===== config.mk =====
export PLATFORM = ihp-sg13g2
export DESIGN_NAME = timing_align
export DESIGN_NICKNAME = d
export VERILOG_FILES = /design/src/rtl/timing_align.sv
export SDC_FILE = /design/constraint.sdc
export NUM_CORES = 1
export LEC_CHECK = 0
export BUFFER_PORTS_ARGS = -buffer_cell sg13g2_buf_2
export CAP_MARGIN = 20
export CORE_ASPECT_RATIO = 0.8
export CORE_MARGIN = 17
export CORE_UTILIZATION = 44
export DETAILED_ROUTE_END_ITERATION = 6
export SYNTH_ARGS = -nofsm -noshare
export SYNTH_HDL_FRONTEND = slang
export SYNTH_SLANG_ARGS = --single-unit
export TNS_END_PERCENT = 10

===== constraint.sdc =====
create_clock -name sys_clk -period 4 [get_ports sys_clk]
set_input_delay 0.6 -clock sys_clk [delete_from_list [all_inputs] [get_ports sys_clk]]
set_output_delay 0.6 -clock sys_clk [all_outputs]
set_load 0.01 [all_outputs]

===== src/rtl/timing_align.sv =====
// Automatic delay-tap selection: sweeps delay_change over four taps, picks the
// tap with least sum-of-absolute-error vs sig_ref. Option: TIMING_ALIGN_TRACK_EN.
module timing_align #(
    parameter int LOG2_N = 8,
    parameter int SETTLE = 2,
    parameter int ACC_W  = 18 + LOG2_N
) (
    input  logic                sys_clk,
    input  logic                reset,
    input  logic                sam_clk_en,
    input  logic                start,
    input  logic signed [17:0]  sig_ref,
    input  logic signed [17:0]  sig_dut,
    output logic [1:0]          delay_change,
    output logic                busy,
    output logic                locked,
    output logic [ACC_W-1:0]    best_err
);

    localparam int SC_W = (SETTLE > 1) ? $clog2(SETTLE) : 1;

    typedef enum logic [2:0] {
        ST_IDLE,
        ST_SETTLE,
        ST_ACCUM,
        ST_COMPARE,
        ST_DONE
    } state_t;

    // A zero settle count goes straight to accumulation.
    localparam state_t FIRST_ST = (SETTLE == 0) ? ST_ACCUM : ST_SETTLE;

    state_t             state, state_nxt;
    logic [1:0]         cand, cand_nxt;
    logic [1:0]         best_idx, best_idx_nxt;
    logic [SC_W-1:0]    settle_cnt, settle_cnt_nxt;
    logic [LOG2_N-1:0]  sample_cnt, sample_cnt_nxt;
    logic [ACC_W-1:0]   acc, acc_nxt;
    logic [ACC_W-1:0]   best_err_nxt;
    logic [1:0]         delay_change_nxt;
    logic               busy_nxt, locked_nxt;

    logic signed [18:0] diff;
    logic [18:0]        diff_neg;
    logic [17:0]        mag;
    logic [ACC_W-1:0]   acc_sum;
    logic               settle_last, sample_last;
    logic               take;
    logic               launch;

    always_comb begin
        diff     = {sig_ref[17], sig_ref} - {sig_dut[17], sig_dut};
        diff_neg = -diff;
        mag      = diff[18] ? diff_neg[17:0] : diff[17:0];
        acc_sum  = acc + ACC_W'(mag);
    end

    assign settle_last = (settle_cnt == SC_W'(SETTLE - 1));
    assign sample_last = (sample_cnt == '1);
    assign take        = (cand == 2'd0) || (acc < best_err);

`ifdef TIMING_ALIGN_TRACK_EN
    logic [ACC_W+1:0] track_limit;
    logic             track_fail;
    assign track_limit = {1'b0, best_err, 1'b0} + ((ACC_W + 2)'(1) << LOG2_N);
    assign track_fail  = ((ACC_W + 2)'(acc_sum) > track_limit);
`endif

    always_comb begin
        state_nxt        = state;
        cand_nxt         = cand;
        best_idx_nxt     = best_idx;
        settle_cnt_nxt   = settle_cnt;
        sample_cnt_nxt   = sample_cnt;
        acc_nxt          = acc;
        best_err_nxt     = best_err;
        delay_change_nxt = delay_change;
        busy_nxt         = busy;
        locked_nxt       = locked;
        launch           = 1'b0;

        case (state)
            ST_IDLE: begin
                busy_nxt = 1'b0;
                if (start) launch = 1'b1;
            end

            ST_SETTLE: begin
                if (sam_clk_en) begin
                    if (settle_last) begin
                        state_nxt      = ST_ACCUM;
                        sample_cnt_nxt = '0;
                    end else begin
                        settle_cnt_nxt = settle_cnt + 1'b1;
                    end
                end
            end

            ST_ACCUM: begin
                if (sam_clk_en) begin
                    acc_nxt        = acc_sum;
                    sample_cnt_nxt = sample_cnt + 1'b1;
                    if (sample_last) state_nxt = ST_COMPARE;
                end
            end

            ST_COMPARE: begin
                // Strobes landing here are ignored; the next settle window covers them.
                if (take) begin
                    best_err_nxt = acc;
                    best_idx_nxt = cand;
                end
                acc_nxt        = '0;
                settle_cnt_nxt = '0;
                sample_cnt_nxt = '0;
                if (cand == 2'd3) begin
                    state_nxt        = ST_DONE;
                    busy_nxt         = 1'b0;
                    locked_nxt       = 1'b1;
                    delay_change_nxt = take ? cand : best_idx;
                end else begin
                    state_nxt        = FIRST_ST;
                    cand_nxt         = cand + 1'b1;
                    delay_change_nxt = cand + 1'b1;
                end
            end

            ST_DONE: begin
                if (start) begin
                    launch = 1'b1;
                end
`ifdef TIMING_ALIGN_TRACK_EN
                else if (sam_clk_en) begin
                    acc_nxt        = acc_sum;
                    sample_cnt_nxt = sample_cnt + 1'b1;
                    if (sample_last) begin
                        if (track_fail) launch = 1'b1;
                        else            acc_nxt = '0;
                    end
                end
`endif
            end

            default: state_nxt = ST_IDLE;
        endcase

        if (launch) begin
            state_nxt        = FIRST_ST;
            cand_nxt         = '0;
            delay_change_nxt = '0;
            settle_cnt_nxt   = '0;
            sample_cnt_nxt   = '0;
            acc_nxt          = '0;
            busy_nxt         = 1'b1;
            locked_nxt       = 1'b0;
        end
    end

    always_ff @(posedge sys_clk) begin
        if (reset) begin
            state        <= ST_IDLE;
            cand         <= '0;
            best_idx     <= '0;
            settle_cnt   <= '0;
            sample_cnt   <= '0;
            acc          <= '0;
            best_err     <= '0;
            delay_change <= '0;
            busy         <= 1'b0;
            locked       <= 1'b0;
        end else begin
            state        <= state_nxt;
            cand         <= cand_nxt;
            best_idx     <= best_idx_nxt;
            settle_cnt   <= settle_cnt_nxt;
            sample_cnt   <= sample_cnt_nxt;
            acc          <= acc_nxt;
            best_err     <= best_err_nxt;
            delay_change <= delay_change_nxt;
            busy         <= busy_nxt;
            locked       <= locked_nxt;
        end
    end

endmodule


==> results.yml, run 1 <==
sta:
  max_freq_mhz: 276
  slew_headroom: 0.777
  finalMaxSlewViolations: 0
  tightestPinTransition_ns: 0.559
  finalSetupViolCount: 0
  fin_crit_sh: 0.907
  clock_skew_ns: 0.00522
  final_hold_viol_count: 0
  drv_fanout: 1
  rsz0062_at_grt: "false"
  tns_ns: 0
  min_period_ns: 3.63
floorplanning:
  die_x_um: 221
  std_cell_rows: 38
  die-area_sq_um: 40400
  coreArea_sq_um: 26800
  chipHeight_um: 183
  start_util: 0.458
  taps: 0
  io_pins: 70
pwr:
  swShare: 0.253
  power_density_nw_per_um2: 176
  power.share.clock: 0.348
  power.leakage_uw: 0.862
  total_power_uw: 2450
  pwr-share-seq: 0.421
  intPower_uw: 1830
  combPwrFrac: 0.230
  p_switching_uw: 618
  ir_drop_v: 0.00719
setup_path:
  worstPathRequired_ns: 4.16
  critPathKind: "input pin to flop"
  cp_max_fo: 8
  end_kind: "flop"
  reg2reg_depth: 20
  startpoint_type: "input pin"
  cp_data_arrival_time_ns: 3.79
clock_tree:
  cts_root_buffer: "buf_8"
  cts_resized: 0
  postCtsSetupBuffers: 0
  clkSinkCount: 72
  cts_buffers: 17
  cts_tree: "done"
  worstSkewPairLatency_ns: 0.29
  cts_max_level: 4
  cts_buffer_depth: 2
  clk_pin_slew_ns: 0.03
  hold_buffers: 0
hold_path:
  hold_path.class: "flop to flop"
  whs_path_depth: 2
global_route:
  track_usage: 0.0812
  overflow: 0
  antenna_found_initial: 0
  grt_start_max_net_pins: 17
  grt_pass1_wl_um: 40100
  grt_pass1_vias: 6807
synthesis:
  yosys_register_bits: 72
  synth_cells: 966
  synth_top_area_frac: 0.288
  yosys.area.top_type: "dfrbpq_1"
  seq_area_frac_synth: 0.288
  synth.distinct_cells: 39
  ys.warnings.count: 1
  post_synth.cell_area_avg_sq_um: 12.7
  netlist_area_sq_um: 12300
  synth_area_leaders: "dfrbpq_1 (29%), o21ai_1 (6.3%), nor2_1 (6.2%), a21oi_1 (5.7%), nand2_1 (5.0%)"
cells_and_area:
  antennaDiodeCount: 0
  final_cells: 1107
  drive_gt1_frac: 0.0976
  syn2layout_area_growth_pct: 13.5
  nNetsFinal: 1141
  fillerInstances: 1603
routing:
  drc_errors: 0
  routed_wl_um: 24000
  ant_nets: 0
  via_per_inst: 5.97
  wl_metal2_um: 12300
  firstDrtPassIters: 4
  routedWlPerCell_um: 21.7
  dr_wl_metal3_um: 11300
  initialDrtViolationCount: 433
  vias: 6604
  wl_metal4_um: 422
placed_design:
  dpl.hpwl_um: 19500
  dp_cells: 1082
  portBuffers: 69
  gp_congestion: 0.498
run:
  cap_violations: 0
outcome:
  outcome: "complete, but fails checks"
  violations: "fanout limit"
## path summary, 6_finish.rpt
path / slack (ns) / from / end
setup / recovery: 0.37 / sig_dut[1] / acc[24]
hold / removal: 0.30 / locked / locked
setup reg to reg: 0.61 / acc[0] / best_err[16]
hold reg to reg: 0.30 / locked / locked
## worst max-delay path, cell delays in order
cell and delay (ns):
buf_2 0.07, nand2b_1 0.11, a221oi_1 0.29, buf_1 0.17
nor3_1 0.07, nor3_1 0.27, or4_1 0.17, a21oi_1 0.06
nor4_1 0.28, o21ai_1 0.13, a22oi_1 0.14, nand3_1 0.15
a21o_1 0.18, a21o_2 0.16, a22oi_1 0.12, and2_2 0.15
a21oi_2 0.09, o21ai_1 0.15, buf_1 0.19, buf_1 0.12
nor2_1 0.04, o21ai_1 0.08
## area by class of cell
cell class / count / area, sq um / share of cell area
clock buffer: 17 / 749 / 0.0539
timing repair buffer: 116 / 971 / 0.0698
clock inverter: 8 / 43.5 / 0.00313
tie: 72 / 523 / 0.0376
multi-input combinational: 774 / 7830 / 0.563
sequential: 72 / 3530 / 0.254
inverter: 48 / 261 / 0.0188
## cell usage after synthesis, drive strengths merged
library cell / count
or3: 11
or4: 7
nand4: 8
or2: 20
nand2b: 39
a21o: 24
a21oi: 83
tiehi: 1
and3: 5
nand2: 86
buf: 71
nor4: 17
a221oi: 30
xor2: 22
and2: 17
o21ai: 85
nand3b: 11
xnor2: 40
and4: 4
a22oi: 33
inv: 48
nor2: 105
nand3: 34
mux2: 24
dfrbpq: 72
nor2b: 38
nor3: 31
## per-layer routing
metal | global-route usage | vias to the layer above | part of all wire
Metal1 | - | 3614 | -
Metal2 | 0.186 | 2889 | 0.51
Metal3 | 0.143 | 101 | 0.47
Metal4 | 0.000866 | 0 | 0.018
Metal5 | 0 | - | 0
## state kept, by name, indices dropped and copies added, names as in the netlist
name	flops
best_idx	2
state	3
sample_cnt	8
settle_cnt	1
cand	2
busy	1
acc	26
best_err	26
locked	1
delay_change	2
## cells by family (layout without fill, tap and decap cells)
kind of cell	after synthesis	after routing	share of synthesized area
AO/OA/AOI/OAI	255	255	0.217
XOR/XNOR	62	62	0.0735
buffers and inverters	119	189	0.0727
flip-flops	72	72	0.288
multiplexers	24	24	0.0355
other	1	72	0.000592
AND/OR/NAND/NOR	433	433	0.313
## placed cells by master, fill, tap and decap left out, types with 4 or more instances in the layout
cell type  synthesis  routed
nor2_1           105     105
nand2_1           85      85
o21ai_1           85      85
a21oi_1           77      77
dfrbpq_1          72      72
tiehi              1      72
buf_2              2      71
inv_1             48      56
buf_1             55      45
xnor2_1           40      40
nand2b_1          39      39
nor2b_1           36      36
nand3_1           34      34
a22oi_1           33      33
nor3_1            31      31
a221oi_1          30      30
mux2_1            24      24
a21o_1            23      23
xor2_1            22      22
or2_1             19      19
and2_1            16      16
buf_16             0      16
nor4_1            15      15
nand3b_1          11      11
or3_1              8       8
nand4_1            8       8
a21oi_2            6       6
and3_1             5       5
and4_1             4       4
or4_1              4       4
## stage by stage
step / instance area [sq um] / utilization / setup WS (ns) / hold slack (ns)
final: 13900 / 0.520 / 0.371 / 0.296
after global routing: 13900 / 0.520 / 0.0198 / 0.326
after CTS: 13900 / 0.520 / 0.440 / 0.304
after detailed placement: 13100 / 0.490 / 0.135 / 0.296
after global placement: 13100 / 0.490 / 0.218 / 0.289
after floorplan: 12800 / - / 0.546 / 0.282
## power by group through the flow
| stage | Combinational, uW | Clock, uW | Sequential (uW) |
|---|---|---|---|
| after floorplan | 453 | 0 | 1020 |
| after global placement | 553 | 0 | 1040 |
| after detailed placement | 557 | 0 | 1040 |
| after CTS | 561 | 870 | 1030 |
| after global routing | 635 | 897 | 1030 |
| final | 564 | 852 | 1030 |
Power figures use the tool's default switching activity.
==> inputs of run 2 (changes only) <==
==> constraint.sdc (replaced) <==
create_clock -name sys_clk -period 4 [get_ports sys_clk]
set_input_delay 0.2 -clock sys_clk [delete_from_list [all_inputs] [get_ports sys_clk]]
set_output_delay 0.2 -clock sys_clk [all_outputs]
set_load 0.01 [all_outputs]
==> results.yml, run 2 (synthesized netlist as in run 1, its figures left out) <==
sta:
  drv_fanout: 1
  tns_ns: 0
  min_period_ns: 3.44
  clock_skew_ns: 0.00504
  slew_headroom: 0.829
  max_freq_mhz: 291
  final_hold_viol_count: 0
  rsz0062_at_grt: "false"
  tightestPinTransition_ns: 0.430
  fin_crit_sh: 0.860
  finalMaxSlewViolations: 0
  hold_slack_ns: 0.0780
  finalSetupViolCount: 0
setup_path:
  r2r_setup_slack_ns: 0.70
  startpoint: "sig_dut[6]"
  crit_chain: "buf_2 -> xor2_1 -> nor4_2 -> nor4_2 -> nand3_1 -> a221oi_1 -> xor2_1 -> xnor2_1 -> nor4_1 -> a22oi_1 -> nand3_1 -> a21o_1 -> a21o_2 -> a22oi_1 -> and2_2 -> a21oi_2 -> o21ai_1 -> buf_2 -> or3_2 -> a21oi_2"
  startpoint_type: "input pin"
  end_kind: "flop"
  reg2reg_depth: 21
  crit_buf_inv: 2
  worstPathRequired_ns: 4.17
  cp_max_fo: 8
  cpPeakStageDelay_ns: 0.31
  reg2reg_from: "acc[1]"
  endpoint: "acc[23]"
  cp_data_arrival_time_ns: 3.61
  crit_family: "compound AO/OA/AOI/OAI gates"
  critPathKind: "input pin to flop"
  r2r_end: "best_err[16]"
  cp_slowest_cell: "a221oi_1"
  worstSetupPathDepth: 20
pwr:
  combPwrFrac: 0.229
  power_density_nw_per_um2: 176
  swShare: 0.253
  pwr-share-seq: 0.421
  ir_drop_v: 0.00287
  power.share.clock: 0.350
  intPower_uw: 1820
  p_switching_uw: 618
  power.leakage_uw: 0.864
cells_and_area:
  reg_top3: "acc: 26 flops, best_err: 26 flops, sample_cnt: 8 flops"
  antennaDiodeCount: 0
  final_cell_mix: "nor2_1 (105), nand2_1 (85), o21ai_1 (85)"
  fillerInstances: 1609
  syn2layout_area_growth_pct: 13.0
  layout_commonest_cell: "nor2_1"
  nNetsFinal: 1134
  stdcell_area_sq_um: 13800
  drive_gt1_frac: 0.0973
routing:
  firstDrtPassIters: 4
  via_per_inst: 6.04
  routed_wl_um: 24000
  initialDrtViolationCount: 302
  drc_errors: 0
  ant_nets: 0
  vias: 6643
  routedWlPerCell_um: 21.8
global_route:
  grt_pass1_wl_um: 40100
  antenna_found_initial: 0
  grt_pass1_vias: 6884
  grt_start_max_net_pins: 17
  track_usage: 0.0814
  overflow: 0
outcome:
  violations: "fanout limit"
  outcome: "complete, but fails checks"
floorplanning:
  die_x_um: 221
  chipHeight_um: 183
  std_cell_rows: 38
  coreArea_sq_um: 26800
  io_pins: 70
  die-area_sq_um: 40400
  start_util: 0.458
  taps: 0
clock_tree:
  postCtsSetupBuffers: 0
  clkSinkCount: 72
  cts_buffers: 17
  clk_pin_slew_ns: 0.03
  cts_max_level: 4
  cts_resized: 0
  hold_buffers: 0
  cts_tree: "done"
  worstSkewPairLatency_ns: 0.29
  cts_root_buffer: "buf_8"
  cts_buffer_depth: 2
placed_design:
  portBuffers: 69
  dpl-instance-area_sq_um: 13100
  gp_congestion: 0.491
  dpl.hpwl_um: 19500
run:
  cap_violations: 0
hold_path:
  hold_path.class: "input pin to flop"
==> run 2: per-layer routing <==
metal   vias up  global-route usage  wire [um]
Metal1     3595                   -          -
Metal2     2975               0.187      12200
Metal3       73               0.142      11400
Metal4        0                   0        316
Metal5        -                   0          0
==> run 2: layout make-up <==
class	instances	area [sq um]	area share
multi-input cells	774	7830	0.565
flip-flops and latches	72	3530	0.255
repair buffers	109	918	0.0663
clock buffers	17	749	0.0541
tie cells	72	523	0.0377
inverters	48	261	0.0189
clock inverters	8	43.5	0.00314
==> run 2: power groups by stage <==
stage	Combinational (uW)	Clock [uW]	Sequential, uW
global placement	550	0	1040
finish	559	854	1030
floorplan	453	0	1020
global route	631	903	1030
detailed placement	551	0	1040
CTS	555	871	1030
==> run 2: worst min-delay path by stage <==
stage	startpoint	endpoint	slack (ns)	cells after the start
after detailed placement	delay_change[1]	delay_change[1]	0.29	2
after global routing	reset	best_idx[1]	0.06	2
after CTS	reset	best_idx[1]	0.06	2
final	reset	best_idx[1]	0.08	2
after floorplan	settle_cnt	settle_cnt	0.28	2
after global placement	delay_change[1]	delay_change[1]	0.29	2
==> run 2: metrics by stage <==
| step | utilization | power [uW] | worst slack (ns) | instances |
|---|---|---|---|---|
| 3_3_place_gp | 0.488 | 1590 | 0.400 | 1075 |
| 4_1_cts | 0.518 | 2460 | 0.601 | 1100 |
| 6_report | 0.518 | 2440 | 0.560 | 1100 |
| 5_1_grt | 0.518 | 2570 | 0.195 | 1100 |
| 2_1_floorplan | - | 1480 | 0.946 | 1037 |
| 3_5_place_dp | 0.488 | 1590 | 0.304 | 1075 |
==> run 2: worst reg2reg max path: cells and delay by family, from the launching register on <==
family / cells / stage delay (ns)
buffers and inverters: 3 / 0.58
and+or+nand+nor: 5 / 0.48
DFF: 1 / 0.27
AOI/OAI and AO/OA: 13 / 1.83
==> inputs of run 3 (changes only) <==
- CORE_UTILIZATION: 44 -> 55
- PLACE_DENSITY: not set -> 0.75
==> results.yml, run 3 (synthesized netlist as in run 1, its figures left out) <==
cells_and_area:
  antennaDiodeCount: 0
  reg_top3: "acc: 26 flops, best_err: 26 flops, sample_cnt: 8 flops"
  final_cells: 1097
  syn2layout_area_growth_pct: 12.9
  drive_gt1_frac: 0.0985
  layout_commonest_cell: "nor2_1"
  nNetsFinal: 1131
  fillerInstances: 1157
  final_cell_mix: "nor2_1 (105), nand2_1 (85), o21ai_1 (85)"
placed_design:
  gp_congestion: 0.488
  post-place-ws_ns: 0.230
  dpl.hpwl_um: 18900
  dp_cells: 1072
  portBuffers: 69
global_route:
  grt_start_max_net_pins: 17
  overflow: 0
  track_usage: 0.0949
  antenna_found_initial: 0
  grt_pass1_vias: 6672
  grt_pass1_wl_um: 39000
floorplanning:
  die-area_sq_um: 33600
  taps: 0
  std_cell_rows: 34
  chipHeight_um: 167
  start_util: 0.572
  coreArea_sq_um: 21400
  die_x_um: 201
  io_pins: 70
setup_path:
  r2r_setup_slack_ns: 0.77
  cp_slowest_cell: "a221oi_1"
  startpoint_type: "input pin"
  reg2reg_depth: 21
  crit_top_cell: "o21ai_1"
  cp_data_arrival_time_ns: 3.71
  end_kind: "flop"
  crit_chain: "buf_2 -> nand2b_1 -> a221oi_1 -> o21ai_1 -> buf_1 -> a21o_1 -> a221oi_1 -> a21oi_1 -> xnor2_1 -> xnor2_1 -> nor2_1 -> or2_1 -> nor4_1 -> a21o_2 -> a22oi_1 -> and2_2 -> a21oi_2 -> o21ai_1 -> buf_1 -> or4_2 -> o21ai_1"
  cp_max_fo: 8
  cpPeakStageDelay_ns: 0.42
  worstPathRequired_ns: 4.16
  critPathKind: "input pin to flop"
hold_path:
  hold_path.class: "input pin to flop"
  whs_path_depth: 2
pwr:
  power.leakage_uw: 0.538
  pwr-share-seq: 0.420
  power.share.clock: 0.349
  ir_drop_v: 0.00197
  power_density_nw_per_um2: 177
  combPwrFrac: 0.231
  p_switching_uw: 623
  swShare: 0.255
  intPower_uw: 1820
run:
  cap_violations: 0
sta:
  tns_ns: 0
  finalSetupViolCount: 0
  slew_headroom: 0.814
  max_freq_mhz: 281
  rsz0062_at_grt: "false"
  tightestPinTransition_ns: 0.466
  clock_skew_ns: 0.0127
  drv_fanout: 1
  fin_ws_ns: 0.447
  fin_crit_sh: 0.888
  finalMaxSlewViolations: 0
  min_period_ns: 3.55
  final_hold_viol_count: 0
  hold_slack_ns: 0.0988
clock_tree:
  cts_buffer_depth: 2
  cts_tree: "done"
  hold_buffers: 0
  clkSinkCount: 72
  cts_root_buffer: "buf_8"
  cts_max_level: 4
  worstSkewPairLatency_ns: 0.30
  cts_resized: 0
  postCtsSetupBuffers: 0
  clk_pin_slew_ns: 0.03
  cts_buffers: 17
routing:
  routed_wl_um: 23600
  initialDrtViolationCount: 335
  ant_nets: 0
  vias: 6766
  firstDrtPassIters: 5
  drc_errors: 0
  via_per_inst: 6.17
  routedWlPerCell_um: 21.5
outcome:
  outcome: "complete, but fails checks"
  violations: "fanout limit"
-- run 3: layer usage --
layer,wire length [um],track usage,share of wire
Metal2,12100,0.228,0.51
Metal3,10900,0.158,0.46
Metal4,616,0,0.026
Metal5,32,0,0.0014
-- run 3: worst max-delay path: cells and delay by family --
family          cells  cell delay, ns
compound gates     10            1.79
xor+xnor            2            0.33
buf+inv             3            0.38
simple gates        6            0.99
-- run 3: path summary, 6_finish.rpt --
path               from          end
min               reset  best_err[8]
max          sig_dut[1]      acc[24]
max reg2reg      acc[0]  best_err[3]
min reg2reg      locked       locked
-- run 3: layout make-up --
type	instances	area [sq um]	area share
multi-input cells	774	7830	0.566
repair buffers	106	898	0.0650
flip-flops and latches	72	3530	0.255
clock inverters	8	43.5	0.00315
tie cells	72	523	0.0378
inverters	48	261	0.0189
clock buffers	17	749	0.0542
-- run 3: power by group through the flow --
stage | Combinational, uW | Sequential [uW] | Clock, uW
after floorplan | 453 | 1020 | 0
after global placement | 544 | 1040 | 0
after detailed placement | 552 | 1040 | 0
after CTS | 557 | 1030 | 865
after global routing | 628 | 1030 | 897
final | 564 | 1030 | 854
-- run 3: through the flow --
stage                     power (uW)  instance area (sq um)  utilization
after CTS                       2450                  13800        0.646
after floorplan                 1480                  12800            -
final                           2450                  13800        0.646
after global routing            2560                  13800        0.646
after global placement          1580                  13000        0.609
after detailed placement        1590                  13000        0.609
